**src/rtl/predecode_queue.sv**
```systemverilog
// Instruction pre-decode FIFO: decodes fetched instructions on enqueue and buffers the decoded records.
// Optional feature: define PREDECODE_ILLEGAL_EN to add the out_illegal flag.
module predecode_queue #(
  parameter int XLEN  = 32,
  parameter int DEPTH = 4,
  parameter int SHW   = $clog2(XLEN)
) (
  input  logic                     clk,
  input  logic                     rst,
  input  logic                     flush,
  input  logic                     in_valid,
  output logic                     in_ready,
  input  logic [31:0]              in_instr,
  input  logic [XLEN-1:0]          in_pc,
  output logic                     out_valid,
  input  logic                     out_ready,
  output logic [6:0]               out_opcode,
  output logic [4:0]               out_rd,
  output logic [4:0]               out_adr1,
  output logic [4:0]               out_adr2,
  output logic [2:0]               out_funct3,
  output logic [6:0]               out_funct7,
  output logic [XLEN-1:0]          out_imm,
  output logic [XLEN-1:0]          out_pc,
  output logic [$clog2(DEPTH):0]   count
`ifdef PREDECODE_ILLEGAL_EN
  ,
  output logic                     out_illegal
`endif
);

  localparam int PW = $clog2(DEPTH);
  localparam logic [PW:0] FULL_CNT = (PW+1)'(DEPTH);
  localparam logic [PW:0] ONE_CNT  = (PW+1)'(1);
  localparam logic [PW-1:0] ONE_PTR = PW'(1);

  localparam logic [6:0] OP_LUI    = 7'b0110111;
  localparam logic [6:0] OP_AUIPC  = 7'b0010111;
  localparam logic [6:0] OP_JAL    = 7'b1101111;
  localparam logic [6:0] OP_JALR   = 7'b1100111;
  localparam logic [6:0] OP_BRANCH = 7'b1100011;
  localparam logic [6:0] OP_LOAD   = 7'b0000011;
  localparam logic [6:0] OP_STORE  = 7'b0100011;
  localparam logic [6:0] OP_IMM    = 7'b0010011;
  localparam logic [6:0] OP_OP     = 7'b0110011;

  typedef struct packed {
`ifdef PREDECODE_ILLEGAL_EN
    logic            ill;
`endif
    logic [6:0]      opcode;
    logic [4:0]      rd;
    logic [4:0]      adr1;
    logic [4:0]      adr2;
    logic [2:0]      funct3;
    logic [6:0]      funct7;
    logic [XLEN-1:0] imm;
    logic [XLEN-1:0] pc;
  } entry_t;

  entry_t          dec;
  entry_t          head;
  entry_t          mem_q [DEPTH];
  logic [PW-1:0]   rd_ptr_q, rd_ptr_d;
  logic [PW-1:0]   wr_ptr_q, wr_ptr_d;
  logic [PW:0]     count_q, count_d;
  logic            push, pop;
  logic [6:0]      op;

  assign op = in_instr[6:0];

  always_comb begin
    dec        = '0;
    dec.opcode = op;
    dec.pc     = in_pc;
    unique case (op)
      OP_LUI, OP_AUIPC: begin
        dec.rd  = in_instr[11:7];
        dec.imm = XLEN'($signed({in_instr[31:12], 12'b0}));
      end
      OP_JAL: begin
        dec.rd  = in_instr[11:7];
        dec.imm = XLEN'($signed({in_instr[31], in_instr[19:12], in_instr[20],
                                 in_instr[30:21], 1'b0}));
      end
      OP_JALR, OP_LOAD: begin
        dec.rd     = in_instr[11:7];
        dec.funct3 = in_instr[14:12];
        dec.adr1   = in_instr[19:15];
        dec.imm    = XLEN'($signed(in_instr[31:20]));
      end
      OP_BRANCH: begin
        dec.funct3 = in_instr[14:12];
        dec.adr1   = in_instr[19:15];
        dec.adr2   = in_instr[24:20];
        dec.imm    = XLEN'($signed({in_instr[31], in_instr[7], in_instr[30:25],
                                    in_instr[11:8], 1'b0}));
      end
      OP_STORE: begin
        dec.funct3 = in_instr[14:12];
        dec.adr1   = in_instr[19:15];
        dec.adr2   = in_instr[24:20];
        dec.imm    = XLEN'($signed({in_instr[31:25], in_instr[11:7]}));
      end
      OP_IMM: begin
        dec.rd     = in_instr[11:7];
        dec.funct3 = in_instr[14:12];
        dec.adr1   = in_instr[19:15];
        // shifts: on RV64 funct7[0] doubles as shamt[5]
        if (in_instr[13:12] == 2'b01) begin
          dec.funct7 = in_instr[31:25];
          dec.imm    = XLEN'(in_instr[20 +: SHW]);
        end else begin
          dec.imm    = XLEN'($signed(in_instr[31:20]));
        end
      end
      default: begin
        dec.rd     = in_instr[11:7];
        dec.funct3 = in_instr[14:12];
        dec.adr1   = in_instr[19:15];
        dec.adr2   = in_instr[24:20];
        dec.funct7 = in_instr[31:25];
      end
    endcase
`ifdef PREDECODE_ILLEGAL_EN
    dec.ill = (in_instr[1:0] != 2'b11) ||
              !(op inside {OP_LUI, OP_AUIPC, OP_JAL, OP_JALR, OP_BRANCH,
                           OP_LOAD, OP_STORE, OP_IMM, OP_OP});
`endif
  end

  assign out_valid = (count_q != '0);
  assign in_ready  = !rst && !flush && ((count_q != FULL_CNT) || out_ready);
  assign push      = in_valid && in_ready;
  assign pop       = out_valid && out_ready && !flush;

  always_comb begin
    rd_ptr_d = rd_ptr_q;
    wr_ptr_d = wr_ptr_q;
    count_d  = count_q;
    if (push) wr_ptr_d = wr_ptr_q + ONE_PTR;
    if (pop)  rd_ptr_d = rd_ptr_q + ONE_PTR;
    unique case ({push, pop})
      2'b10:   count_d = count_q + ONE_CNT;
      2'b01:   count_d = count_q - ONE_CNT;
      default: count_d = count_q;
    endcase
  end

  always_ff @(posedge clk) begin
    if (rst || flush) begin
      rd_ptr_q <= '0;
      wr_ptr_q <= '0;
      count_q  <= '0;
    end else begin
      rd_ptr_q <= rd_ptr_d;
      wr_ptr_q <= wr_ptr_d;
      count_q  <= count_d;
    end
  end

  // storage needs no reset: the head is masked whenever the queue is empty
  always_ff @(posedge clk) begin
    if (push) mem_q[wr_ptr_q] <= dec;
  end

  assign head       = out_valid ? mem_q[rd_ptr_q] : '0;
  assign out_opcode = head.opcode;
  assign out_rd     = head.rd;
  assign out_adr1   = head.adr1;
  assign out_adr2   = head.adr2;
  assign out_funct3 = head.funct3;
  assign out_funct7 = head.funct7;
  assign out_imm    = head.imm;
  assign out_pc     = head.pc;
  assign count      = count_q;
`ifdef PREDECODE_ILLEGAL_EN
  assign out_illegal = head.ill;
`endif

endmodule

```
**config.mk**
```make
export PLATFORM = asap7
export DESIGN_NAME = predecode_queue
export DESIGN_NICKNAME = d
export VERILOG_FILES = /design/src/rtl/predecode_queue.sv
export SDC_FILE = /design/constraint.sdc
export NUM_CORES = 1
export LEC_CHECK = 0
export BUFFER_PORTS_ARGS = -buffer_cell BUFx2_ASAP7_75t_R
export CORE_ASPECT_RATIO = 1.75
export CORE_MARGIN = 0.5
export CORE_UTILIZATION = 50
export CORNER = BC
export DETAILED_ROUTE_END_ITERATION = 16
export GPL_TIMING_DRIVEN = 0
export PLACE_DENSITY = 0.71
export RECOVER_POWER = 50
export SLEW_MARGIN = 20
export SYNTH_ARGS = -nofsm -noshare
export SYNTH_HDL_FRONTEND = slang
export SYNTH_SLANG_ARGS = --single-unit
```
**constraint.sdc**
```tcl
# times in ps, capacitances in fF
create_clock -name clk -period 275 [get_ports clk]
set_input_delay 41.25 -clock clk [delete_from_list [all_inputs] [get_ports clk]]
set_output_delay 41.25 -clock clk [all_outputs]
set_load 5 [all_outputs]
```
; ---- Word-level counts from Yosys, hierarchy flattened
; Memories as Yosys holds them, arrays and structs flattened. A register that Yosys moved wholly into a read port is not among the register bits.
; Index checks and enable logic that the tools add are counted.
[word_totals]
regBits = 7
mem_bits_rw = 384
input_bits = 69
output_inout_bits = 101
mem_count = 1
[classes]
n_addsub = 4
n_eq_ne = 12
muxes = 14
reduce_logical = 17
[mem_list]
columns = name, depth, width, read_ports, rd_clocked_by_memory_dff, wr, line
row1 = mem_q, 4, 96, 1, 1, 1, 63  ; entry_t mem_q [DEPTH];
[ops]
columns = operator, n
row1 = one-hot mux 32 bit (6 select lines), 1
row2 = 2-to-1 mux 96 bit, 1
row3 = 2-to-1 mux 32 bit, 1
row4 = "equality test 7 bit, second input constant", 3
row5 = 2-to-1 mux 5 bit, 3
row6 = "equality test 7 x 5 -> 1 bit, second input constant", 2
row7 = "equality test 7 x 6 -> 1 bit, second input constant", 2
row8 = one-hot mux 7 bit (2 select lines), 1
row9 = "equality test 7 x 2 -> 1 bit, second input constant", 1
row10 = 2-to-1 mux 7 bit, 1
row11 = OR reduction 7 bit, 1
row12 = one-hot mux 3 bit (2 select lines), 1
row13 = OR reduction 2 bit, 3
row14 = OR reduction 6 bit, 1
row15 = logical AND 1 bit, 5
row16 = "adder 2 x 1 -> 2 bit, second input constant", 2
row17 = "equality test 2 x 1 -> 1 bit, second input constant", 2
row18 = 2-to-1 mux 2 bit, 2
row19 = "adder 3 x 1 -> 3 bit, second input constant", 1
row20 = 2-to-1 mux 3 bit, 1
row21 = "!= test 3 bit, second input constant", 1
row22 = nonzero test 3 bit, 1
row23 = OR reduction 3 bit, 1
row24 = "subtractor 3 x 1 -> 3 bit, second input constant", 1
row25 = 5 further kinds, 8

; ---- Depth between registers and ports, before layout
; Gate-level depths: netlist of the first run.
[depth]
depth_word = 6
ltp_mapped = 9
ltp_nobuf = 5

; ---- Worst setup path after synthesis of the first run
; No wires, ideal clock.
[synth_timing]
kind = register -> register
from = reg count_q[0], in the netlist count[0]
to = mem mem_q[0][36] (netlist name)
arrival_ps = 213.4
setup_slack_ps = 46.5
path_stages_with_launch = 7
path_cell_list = DFFHQNx1 AND2x4 AOI211x1 NAND2x1 BUFx3 BUFx3 OA21x2
[synth_between]
elab_chain_cells = 6
[synth_lines]
columns = item, line
row1 = start: declaration, 66  ; logic [PW:0] count_q, count_d;
row2 = start signal: assignment, 158  ; count_q <= count_d;
row3 = != test 3 bit, 133  ; assign in_ready = !rst && !flush && ((count_q != FULL_CNT) || out_ready);
row4 = logical OR 1 bit, 133
row5 = logical AND 1 bit, 133
row6 = logical AND 1 bit, 134  ; assign push = in_valid && in_ready;
row7 = 2-to-1 mux 1 bit, 164  ; if (push) mem_q[wr_ptr_q] <= dec;
row8 = 2-to-1 mux 1 bit (implied by the code), 164
row9 = end: declaration, 63
; No other way between the ends.

==> results of run 1 <==
[what timing repair did]
action	in CTS	in global routing
pin swaps	10	12
hold buffers	74	3
endpoints found under the setup margin	97	116
gates resized for setup	316	136
endpoints found under the hold margin	155	4
setup buffers	5	2
gates cloned	4	8
[logic make-up (layout without fill, tap and decap cells)]
kind of cell,count (synthesis),count (layout),synth area share [%]
AOI/OAI and AO/OA,711,711,29.0
xor gates and xnor gates,4,4,0.235
buffers and inverters,398,683,8.70
DFF,393,393,42.0
and+or+nand+nor,618,618,20.0
[state kept, by name (all words and copies together), names as in the netlist, named ones only]
signal	count
count	3
wr_ptr_q	2
mem_q	384
rd_ptr_q	2
[per-stage QoR]
stage / util (%) / TNS (ps) / cells / hold WS (ps) / cell area (µm²)
after global placement: 53.7 / 0 / 2509 / 34.9 / 291
final: 58.7 / -452 / 2637 / -0.184 / 318
after CTS: 57.8 / -131 / 2624 / 0.0207 / 313
after global routing: 58.7 / -1005 / 2637 / 0.0424 / 318
after detailed placement: 53.7 / 0 / 2509 / 35.2 / 291
after floorplan: - / 0 / 2124 / 34.3 / 273
[layer usage]
layer | up-vias | global-route usage (%) | share of wire (%)
M7 | - | 0 | 0
M6 | 0 | 0 | 0.027
M5 | 2 | 2.24 | 2.0
M4 | 145 | 2.48 | 9.3
M3 | 1334 | 34.7 | 56
M2 | 11500 | 30.6 | 33
M1 | 7676 | - | -
[tightest hold or removal path, delay by kind of cell]
family	cells	cell delay, ps
buffers and inverters	2	26
AOI/OAI and AO/OA	1	16
[final timing paths]
check | end | from | cells after the start | slack [ps]
setup / recovery | out_adr2[0] | register | 6 | -10
hold / removal | mem_q[0][31] | in_pc[31] | 3 | -0.2
setup reg to reg | mem_q[0][62] | count[0] | 9 | -3
hold reg to reg | mem_q[3][54] | mem_q[3][54] | 1 | 35
[cell usage after synthesis (5+ instances only)]
cell	number	share of area, %
DFFHQNx1	393	42
BUFx3	31	0.99
AND2x2	130	4.2
NAND2x1	288	9.2
AOI21x1	6	0.26
AND3x1	68	2.2
BUFx2	153	4.1
OA211x2	192	8.2
INVx1	208	3.3
AO21x1	201	6.4
AOI22x1	76	4.1
OA21x2	164	6.1
NOR2x1	113	3.6
OAI22x1	56	3.0
AO22x1	5	0.24
[area by class of cell]
type | instances | area (µm²)
multi-input combinational | 1333 | 135
tap | 228 | 6.65
sequential | 393 | 115
clock buffer | 29 | 6.77
buffer | 190 | 20.0
fill | 2904 | 224
clock inverter | 3 | 0.248
timing repair buffer | 253 | 26.1
inverter | 208 | 9.14
[power by group through the flow]
stage	clock (mW)	sequential, mW	combinational, mW
finish	1.42	2.63	0.759
global route	1.48	2.64	0.790
CTS	1.42	2.63	0.748
detailed placement	0	2.70	0.708
global placement	0	2.70	0.700
floorplan	0	2.69	0.607
==> out/results.ini, run 1 <==
[power_and_ir_drop]
p_per_area_nw_per_um2=15100
p_seq_share_pct=54.6
p_int_mw=3.59
peakVddDrop_mv=6.24
switchingPower_mw=1.22
sw_frac_of_total_pct=25.4
p_leak_nw=245
clkPwrFrac_pct=29.6
combPwrFrac_pct=15.8
total_power_mw=4.81

[worst_hold_path]
min_path_type=in -> reg

[sta]
fin_skew_ps=8.45
slew_headroom_pct=77.7
fin_crit_sh_pct=103
hold_ws_ps=-0.184
finalHoldViolCount=1
drv_slew=0
finalCriticalPeriod_ps=285
rsz0062_at_grt=true
tightest_slew_ps=71.4
fmax_mhz=3510
setup_viol=101
setup_ws_ps=-9.56

[global_route]
first_global_vias=18700
grt_use_total_pct=14.6
grt_overflow=0
grt_first_pass_wirelength_um=10700
grt_max_degree=28

[critical_path]
worstPathMaxFanout=10
cp-start-kind=register
cp.required_ps=234
cp-end-kind=primary output
path_buf_inv=4
crit_chain=INVx4 -> BUFx12f -> BUFx6f -> OA211x2 -> OA21x2 -> BUFx6f
crit_type=reg -> out
worst_path_max_delay_cell=DFFHQNx2
crit_family=buffers and inverters
crit_path_frequent_cell=BUFx6f
cp.arrival_ps=243
cpPeakStageDelay_ps=54

[yosys]
syn_nets=2193
synthCells=2124
ys.flop_type=DFFHQNx1
yosysSeqAreaShare_pct=42.0
synth.avg_cell_area_um2=0.128
synth_area_um2=273
synthDistinctLibCells=32
async_reset_ff_share_pct=0
yosys_register_bits=393
ys_warn_count=1

[cells_and_area]
nets=2467
diodes=0
syn_to_final_growth_pct=16.6
mostFrequentLayoutCells=DFFHQNx1 (390), NAND2x1 (288), BUFx2 (256)
mostFrequentLayoutCell=DFFHQNx1
drive_gt1_share_pct=40.7

[clock_tree]
clock_sinks=393
cts.clk_slew.worst_paths_ps=24
root_buffer=BUFx8
clk_path_buf_depth=3
cts_tree=done
cts_buffers=19
htreeDepth=1
clock_latency_ps=71

[routing]
wl_per_cell_um=2.80
drtPass1Iterations=4
drc_errors=0
drtAntennaViolNets=0
routed_via_density=7.82
dr_total_vias=20600
routed_wl_um=7380
wl_m3_um=4110
dr_wl_m4_um=685
m2_length_um=2430
initialDrtViolationCount=464

[status]
violations=negative hold slack, negative setup slack
status=complete, but fails checks

[floorplan]
row_count=114
fp.dieH_um=31.9
start_util_pct=50.4
fp.dieW_um=18.7
dieArea_um2=595
core_area_um2=542
ios=170

[place]
hpwl_um=5250
io_buffers=157
place_worst_setup_slack_ps=9.06
place.gp.congestion=0.603

[flow_run]
cap_violations=0

No activity file was read; power rests on OpenSTA's default activity.
==> run 2: changes to the inputs <==
Settings changed: CAP_MARGIN set to 20, SKIP_CTS_REPAIR_TIMING set to 1.
==> run 2 against run 1 <==
Against the previous run: the run still ends with negative hold slack, negative setup slack unresolved; power is 0.34% lower; first-iteration DRC count is 10% lower; clock skew is 0.95 ps higher; combinational power is 2% lower; sequential share of layout area is 0.83 points higher; highest routed layer is now M5.
==> out/results.ini, run 2 (synthesis gave the netlist of run 1 again) <==
[floorplan]
fp.dieH_um=31.9  ; unchanged
dieArea_um2=595  ; unchanged
ios=170  ; unchanged
fp.dieW_um=18.7  ; unchanged
start_util_pct=50.4  ; unchanged
row_count=114  ; unchanged
core_area_um2=542  ; unchanged

[sta]
hold_ws_ps=-0.264  ; -0.0805 ps
fmax_mhz=3500  ; -0.51%
finalHoldViolCount=1  ; unchanged
slew_headroom_pct=67.8  ; -9.8 points
fin_skew_ps=9.40  ; +0.948 ps
tightest_slew_ps=103  ; +31.4 ps
finalCriticalPeriod_ps=286  ; +1.47 ps
drv_slew=0  ; unchanged
rsz0062_at_grt=true
fin_crit_sh_pct=104  ; +0.53 points
setup_viol=166  ; +64%
setup_ws_ps=-11.0  ; -1.47 ps

[cells_and_area]
mostFrequentLayoutCell=DFFHQNx1
seq_area_um2=115  ; about the same
top_register=mem_q
syn_to_final_growth_pct=14.0
mostFrequentLayoutCells=DFFHQNx1 (389), NAND2x1 (288), BUFx2 (277)
largest_register_ffs=384  ; unchanged
diodes=0  ; unchanged
drive_gt1_share_pct=40.4  ; -0.30 points
multi_input_area_um2=135  ; unchanged
nets=2453  ; -0.57%
fill_cells=2945  ; +1.4%

[worst_hold_path]
min_path_type=in -> reg

[routing]
routed_wl_um=7230  ; -2.0%
initialDrtViolationCount=416  ; -10%
wl_per_cell_um=2.76  ; -1.4%
dr_total_vias=20400  ; -1.1%
drc_errors=0  ; unchanged
drtPass1Iterations=4  ; unchanged
drtAntennaViolNets=0  ; unchanged
dr_wl_m4_um=683  ; -0.29%
wl_m3_um=4000  ; -2.6%
dr.max_layer_used=M5
routed_via_density=7.77  ; -0.59%
m2_length_um=2400  ; -1.2%

[place]
hpwl_um=5250  ; unchanged
io_buffers=157  ; unchanged
place.gp.congestion=0.603  ; unchanged
place_worst_setup_slack_ps=9.06  ; unchanged

[global_route]
first_global_vias=18200  ; -2.8%
grt_max_degree=28  ; unchanged
grt_use_total_pct=14.3  ; -0.36 points
grt_first_pass_wirelength_um=10400  ; -2.6%
grt_overflow=0  ; unchanged

[clock_tree]
cts_buffers=19  ; unchanged
cts_tree=done
clock_sinks=393  ; unchanged
cts.clk_slew.worst_paths_ps=22  ; about the same
root_buffer=BUFx8
htreeDepth=1  ; unchanged
clk_path_buf_depth=3  ; unchanged
clock_latency_ps=71  ; about the same

[power_and_ir_drop]
p_seq_share_pct=54.7  ; about the same
p_leak_nw=230  ; -6.1%
peakVddDrop_mv=6.47  ; +3.7%
combPwrFrac_pct=15.6  ; -0.2 points
sw_frac_of_total_pct=25.4  ; about the same
switchingPower_mw=1.22  ; -0.40%
clkPwrFrac_pct=29.7  ; about the same
p_int_mw=3.58  ; -0.31%
total_power_mw=4.79  ; -0.34%
p_per_area_nw_per_um2=15400  ; +1.9%

[critical_path]
cp-end-kind=primary output
cp-start-kind=register
worstPathMaxFanout=6  ; -4
crit_chain=INVx3 -> BUFx12f -> BUFx4f -> OA211x2 -> OA21x2 -> BUFx6f
cp.required_ps=234  ; about the same
worst_path_max_delay_cell=DFFHQNx2
cp.arrival_ps=245  ; about the same
cpPeakStageDelay_ps=55  ; about the same
crit_type=reg -> out

[status]
violations=negative hold slack, negative setup slack
status=complete, but fails checks

[flow_run]
cap_violations=0  ; unchanged

==> run 2: changes by cell type in the layout (fill, tap and decap cells not counted), sizes merged <==
cell	previous run	this run
BUF	472	458
==> run 2: power by group through the flow <==
stage / clock network [mW] / registers (mW) / logic, mW
final: 1.42 / 2.62 / 0.746
after global routing: 1.47 / 2.63 / 0.777
after CTS: 1.42 / 2.63 / 0.711
after detailed placement: 0 / 2.70 / 0.708
after global placement: 0 / 2.70 / 0.700
after floorplan: 0 / 2.69 / 0.607
==> run 2: layer usage <==
layer	global-route usage, %	up-vias
M2	30.0	11300
M1	-	7648
M5	2.33	0
M3	33.6	1306
M7	0	-
M4	2.52	141
M6	0	0
==> run 2: final cells by class <==
class,instances,share of cell area (%)
buffer,189,6.05
clock buffer,29,2.17
clock inverter,3,0.0797
inverter,208,2.93
multi-input combinational,1333,43.3
sequential,393,36.9
tap,228,2.14
timing repair buffer,240,6.50
==> run 2: critical path: cells and delay by family, from the launching register on <==
kind / cells / cell delay [ps]
buf+inv: 4 / 64
flops: 1 / 55
compound gates: 2 / 47
==> run 2: path summary, 6_finish.rpt <==
path / from / end / cells after the start / slack (ps)
min reg2reg: mem_q[3][54] / mem_q[3][54] / 1 / 35
max: register / out_adr2[1] / 6 / -11
min: in_pc[31] / mem_q[0][31] / 3 / -0.3
max reg2reg: count[0] / mem_q[0][62] / 8 / -11
==> run 2: through the flow <==
stage	util [%]	hold WS, ps	TNS [ps]	cells	cell area [µm²]
final	57.4	-0.264	-918	2623	311
after global routing	57.4	0.00725	-1797	2623	311
after CTS	55.0	-15.6	-4231	2541	298
after detailed placement	53.7	35.2	0	2509	291
after global placement	53.7	34.9	0	2509	291
after floorplan	-	34.3	0	2124	273
==> run 3: changes to the inputs <==
Settings changed: PLACE_DENSITY 0.71 to unset, PLACE_DENSITY_LB_ADDON set to 0.08.
==> run 3 against run 2 <==
Against the previous run: the flow finishes with violations (negative setup slack); critical path depth rose by 1; sequential power barely moved; die area did not move; global-route usage rose by 0.35 points; sequential share of layout area fell by 0.71 points; clock skew fell by 1.9 ps; highest routed layer unchanged; largest cell class unchanged; critical path type unchanged; wire length rose by 3.8%; non-clock buffer count rose by 29; power rose by 3.5%; via count rose by 0.36%; clock-buffer cell count fell by 1.
==> out/results.ini, run 3 (synthesis gave the netlist of run 1 again) <==
[cells_and_area]
drive_gt1_share_pct=41.1  ; +0.70 points
diodes=0  ; unchanged
largest_register_ffs=384  ; unchanged
stdcell_count=2655  ; +1.2%
mostFrequentLayoutCell=DFFHQNx1
mostFrequentLayoutCells=DFFHQNx1 (391), NAND2x1 (288), BUFx2 (285)
syn_to_final_growth_pct=16.2
nets=2483  ; +1.2%
top_register=mem_q
utilization_pct=58.5  ; +1.1 points

[clock_tree]
clk_path_buf_depth=3  ; unchanged
cts_buffers=20  ; +1
cts.clk_slew.worst_paths_ps=15  ; -7 ps
clock_sinks=393  ; unchanged
htreeDepth=1  ; unchanged
clock_latency_ps=71  ; about the same
cts_tree=done
root_buffer=BUFx8

[power_and_ir_drop]
total_power_mw=4.96  ; +3.5%
peakVddDrop_mv=5.81  ; -10%
p_per_area_nw_per_um2=15600  ; +1.6%
p_leak_nw=238  ; +3.5%

[place]
place.gp.congestion=0.590  ; -2.3%
io_buffers=157  ; unchanged
place_worst_setup_slack_ps=4.90  ; -4.16 ps
placed_cells=2509  ; unchanged
hpwl_um=5390  ; +2.7%

[critical_path]
worst_path_max_delay_cell=DFFHQNx1
cp-end-kind=primary output
cp-start-kind=register
crit_chain=BUFx6f -> BUFx12f -> BUFx12f -> NAND2x1 -> OA211x2 -> OA21x2 -> BUFx2
crit_type=reg -> out
cp.arrival_ps=246  ; +2 ps
worstPathMaxFanout=11  ; +5
cpPeakStageDelay_ps=39  ; -16 ps
cp.required_ps=234  ; about the same
crit_path_frequent_cell=BUFx12f

[sta]
finalCriticalPeriod_ps=288  ; +1.52 ps
tightest_slew_ps=104  ; +1.51 ps
drv_slew=0  ; unchanged
slew_headroom_pct=67.4  ; -0.47 points
fmax_mhz=3480  ; -0.53%
setup_viol=171  ; +3.0%
setup_ws_ps=-12.5  ; -1.52 ps
finalHoldViolCount=0  ; -1
hold_ws_ps=1.99  ; +2.26 ps
fin_skew_ps=7.50  ; -1.89 ps
rsz0062_at_grt=true
fin_crit_sh_pct=105  ; +0.55 points

[routing]
dr_total_vias=20500  ; +0.36%
routed_wl_um=7500  ; +3.8%
routed_via_density=7.71  ; -0.85%
drtAntennaViolNets=0  ; unchanged
m2_length_um=2500  ; +4.0%
dr_wl_m4_um=598  ; -12%
drtPass1Iterations=4  ; unchanged
drc_errors=0  ; unchanged
wl_m3_um=4290  ; +7.2%
wl_per_cell_um=2.83  ; +2.5%
initialDrtViolationCount=499  ; +20%

[floorplan]
core_area_um2=542  ; unchanged
dieArea_um2=595  ; unchanged
ios=170  ; unchanged
fp.dieH_um=31.9  ; unchanged
start_util_pct=50.4  ; unchanged
row_count=114  ; unchanged
fp.dieW_um=18.7  ; unchanged

[status]
status=complete, but fails checks
violations=negative setup slack

[global_route]
grt_overflow=0  ; unchanged
grt_max_degree=29  ; +3.6%
grt_first_pass_wirelength_um=10600  ; +1.9%
grt_use_total_pct=14.6  ; +0.35 points
first_global_vias=18100  ; -0.56%

[worst_hold_path]
min_path_type=in -> reg

[flow_run]
cap_violations=0  ; unchanged

[run 3: through the flow]
stage	setup TNS, ps	area, µm²
after floorplan	0	273
after global placement	0	291
after detailed placement	0	291
after CTS	-4827	299
after global routing	-2339	317
final	-1076	317
[run 3: layer usage]
layer	part of all wire (%)	vias up	global-route usage [%]
M1	-	7710	-
M2	33	11500	30.2
M3	57	1129	35.6
M4	8.0	105	1.97
M5	1.5	0	1.96
M6	0	0	0
M7	0	-	0
[run 3: cell type report]
class / count / area, µm²
fill: 2930 / 225
multi-input combinational: 1333 / 135
sequential: 393 / 115
timing repair buffer: 269 / 24.1
buffer: 189 / 19.5
inverter: 208 / 9.14
clock buffer: 28 / 7.54
tap: 228 / 6.65
clock inverter: 7 / 0.846
[run 3: power by group]
part | switching (mW) | internal (mW)
registers | 0.169 | 2.46
clock network | 0.791 | 0.788
logic | 0.302 | 0.455
total | 1.26 | 3.70
[run 3: path summary, 6_finish.rpt]
path                     start  cells after the start            to  slack [ps]
hold reg to reg   mem_q[3][60]                      1  mem_q[3][60]          35
setup reg to reg      count[1]                      8  mem_q[2][66]         -11
setup / recovery      register                      7   out_imm[26]         -13
hold / removal       in_pc[16]                      3  mem_q[0][16]           2
[run 3: critical path, delay by kind of cell (launching register included)]
kind,cells,cell delay [ps]
buf+inv,4,72
simple gates,1,7
flops,1,39
compound gates,2,44
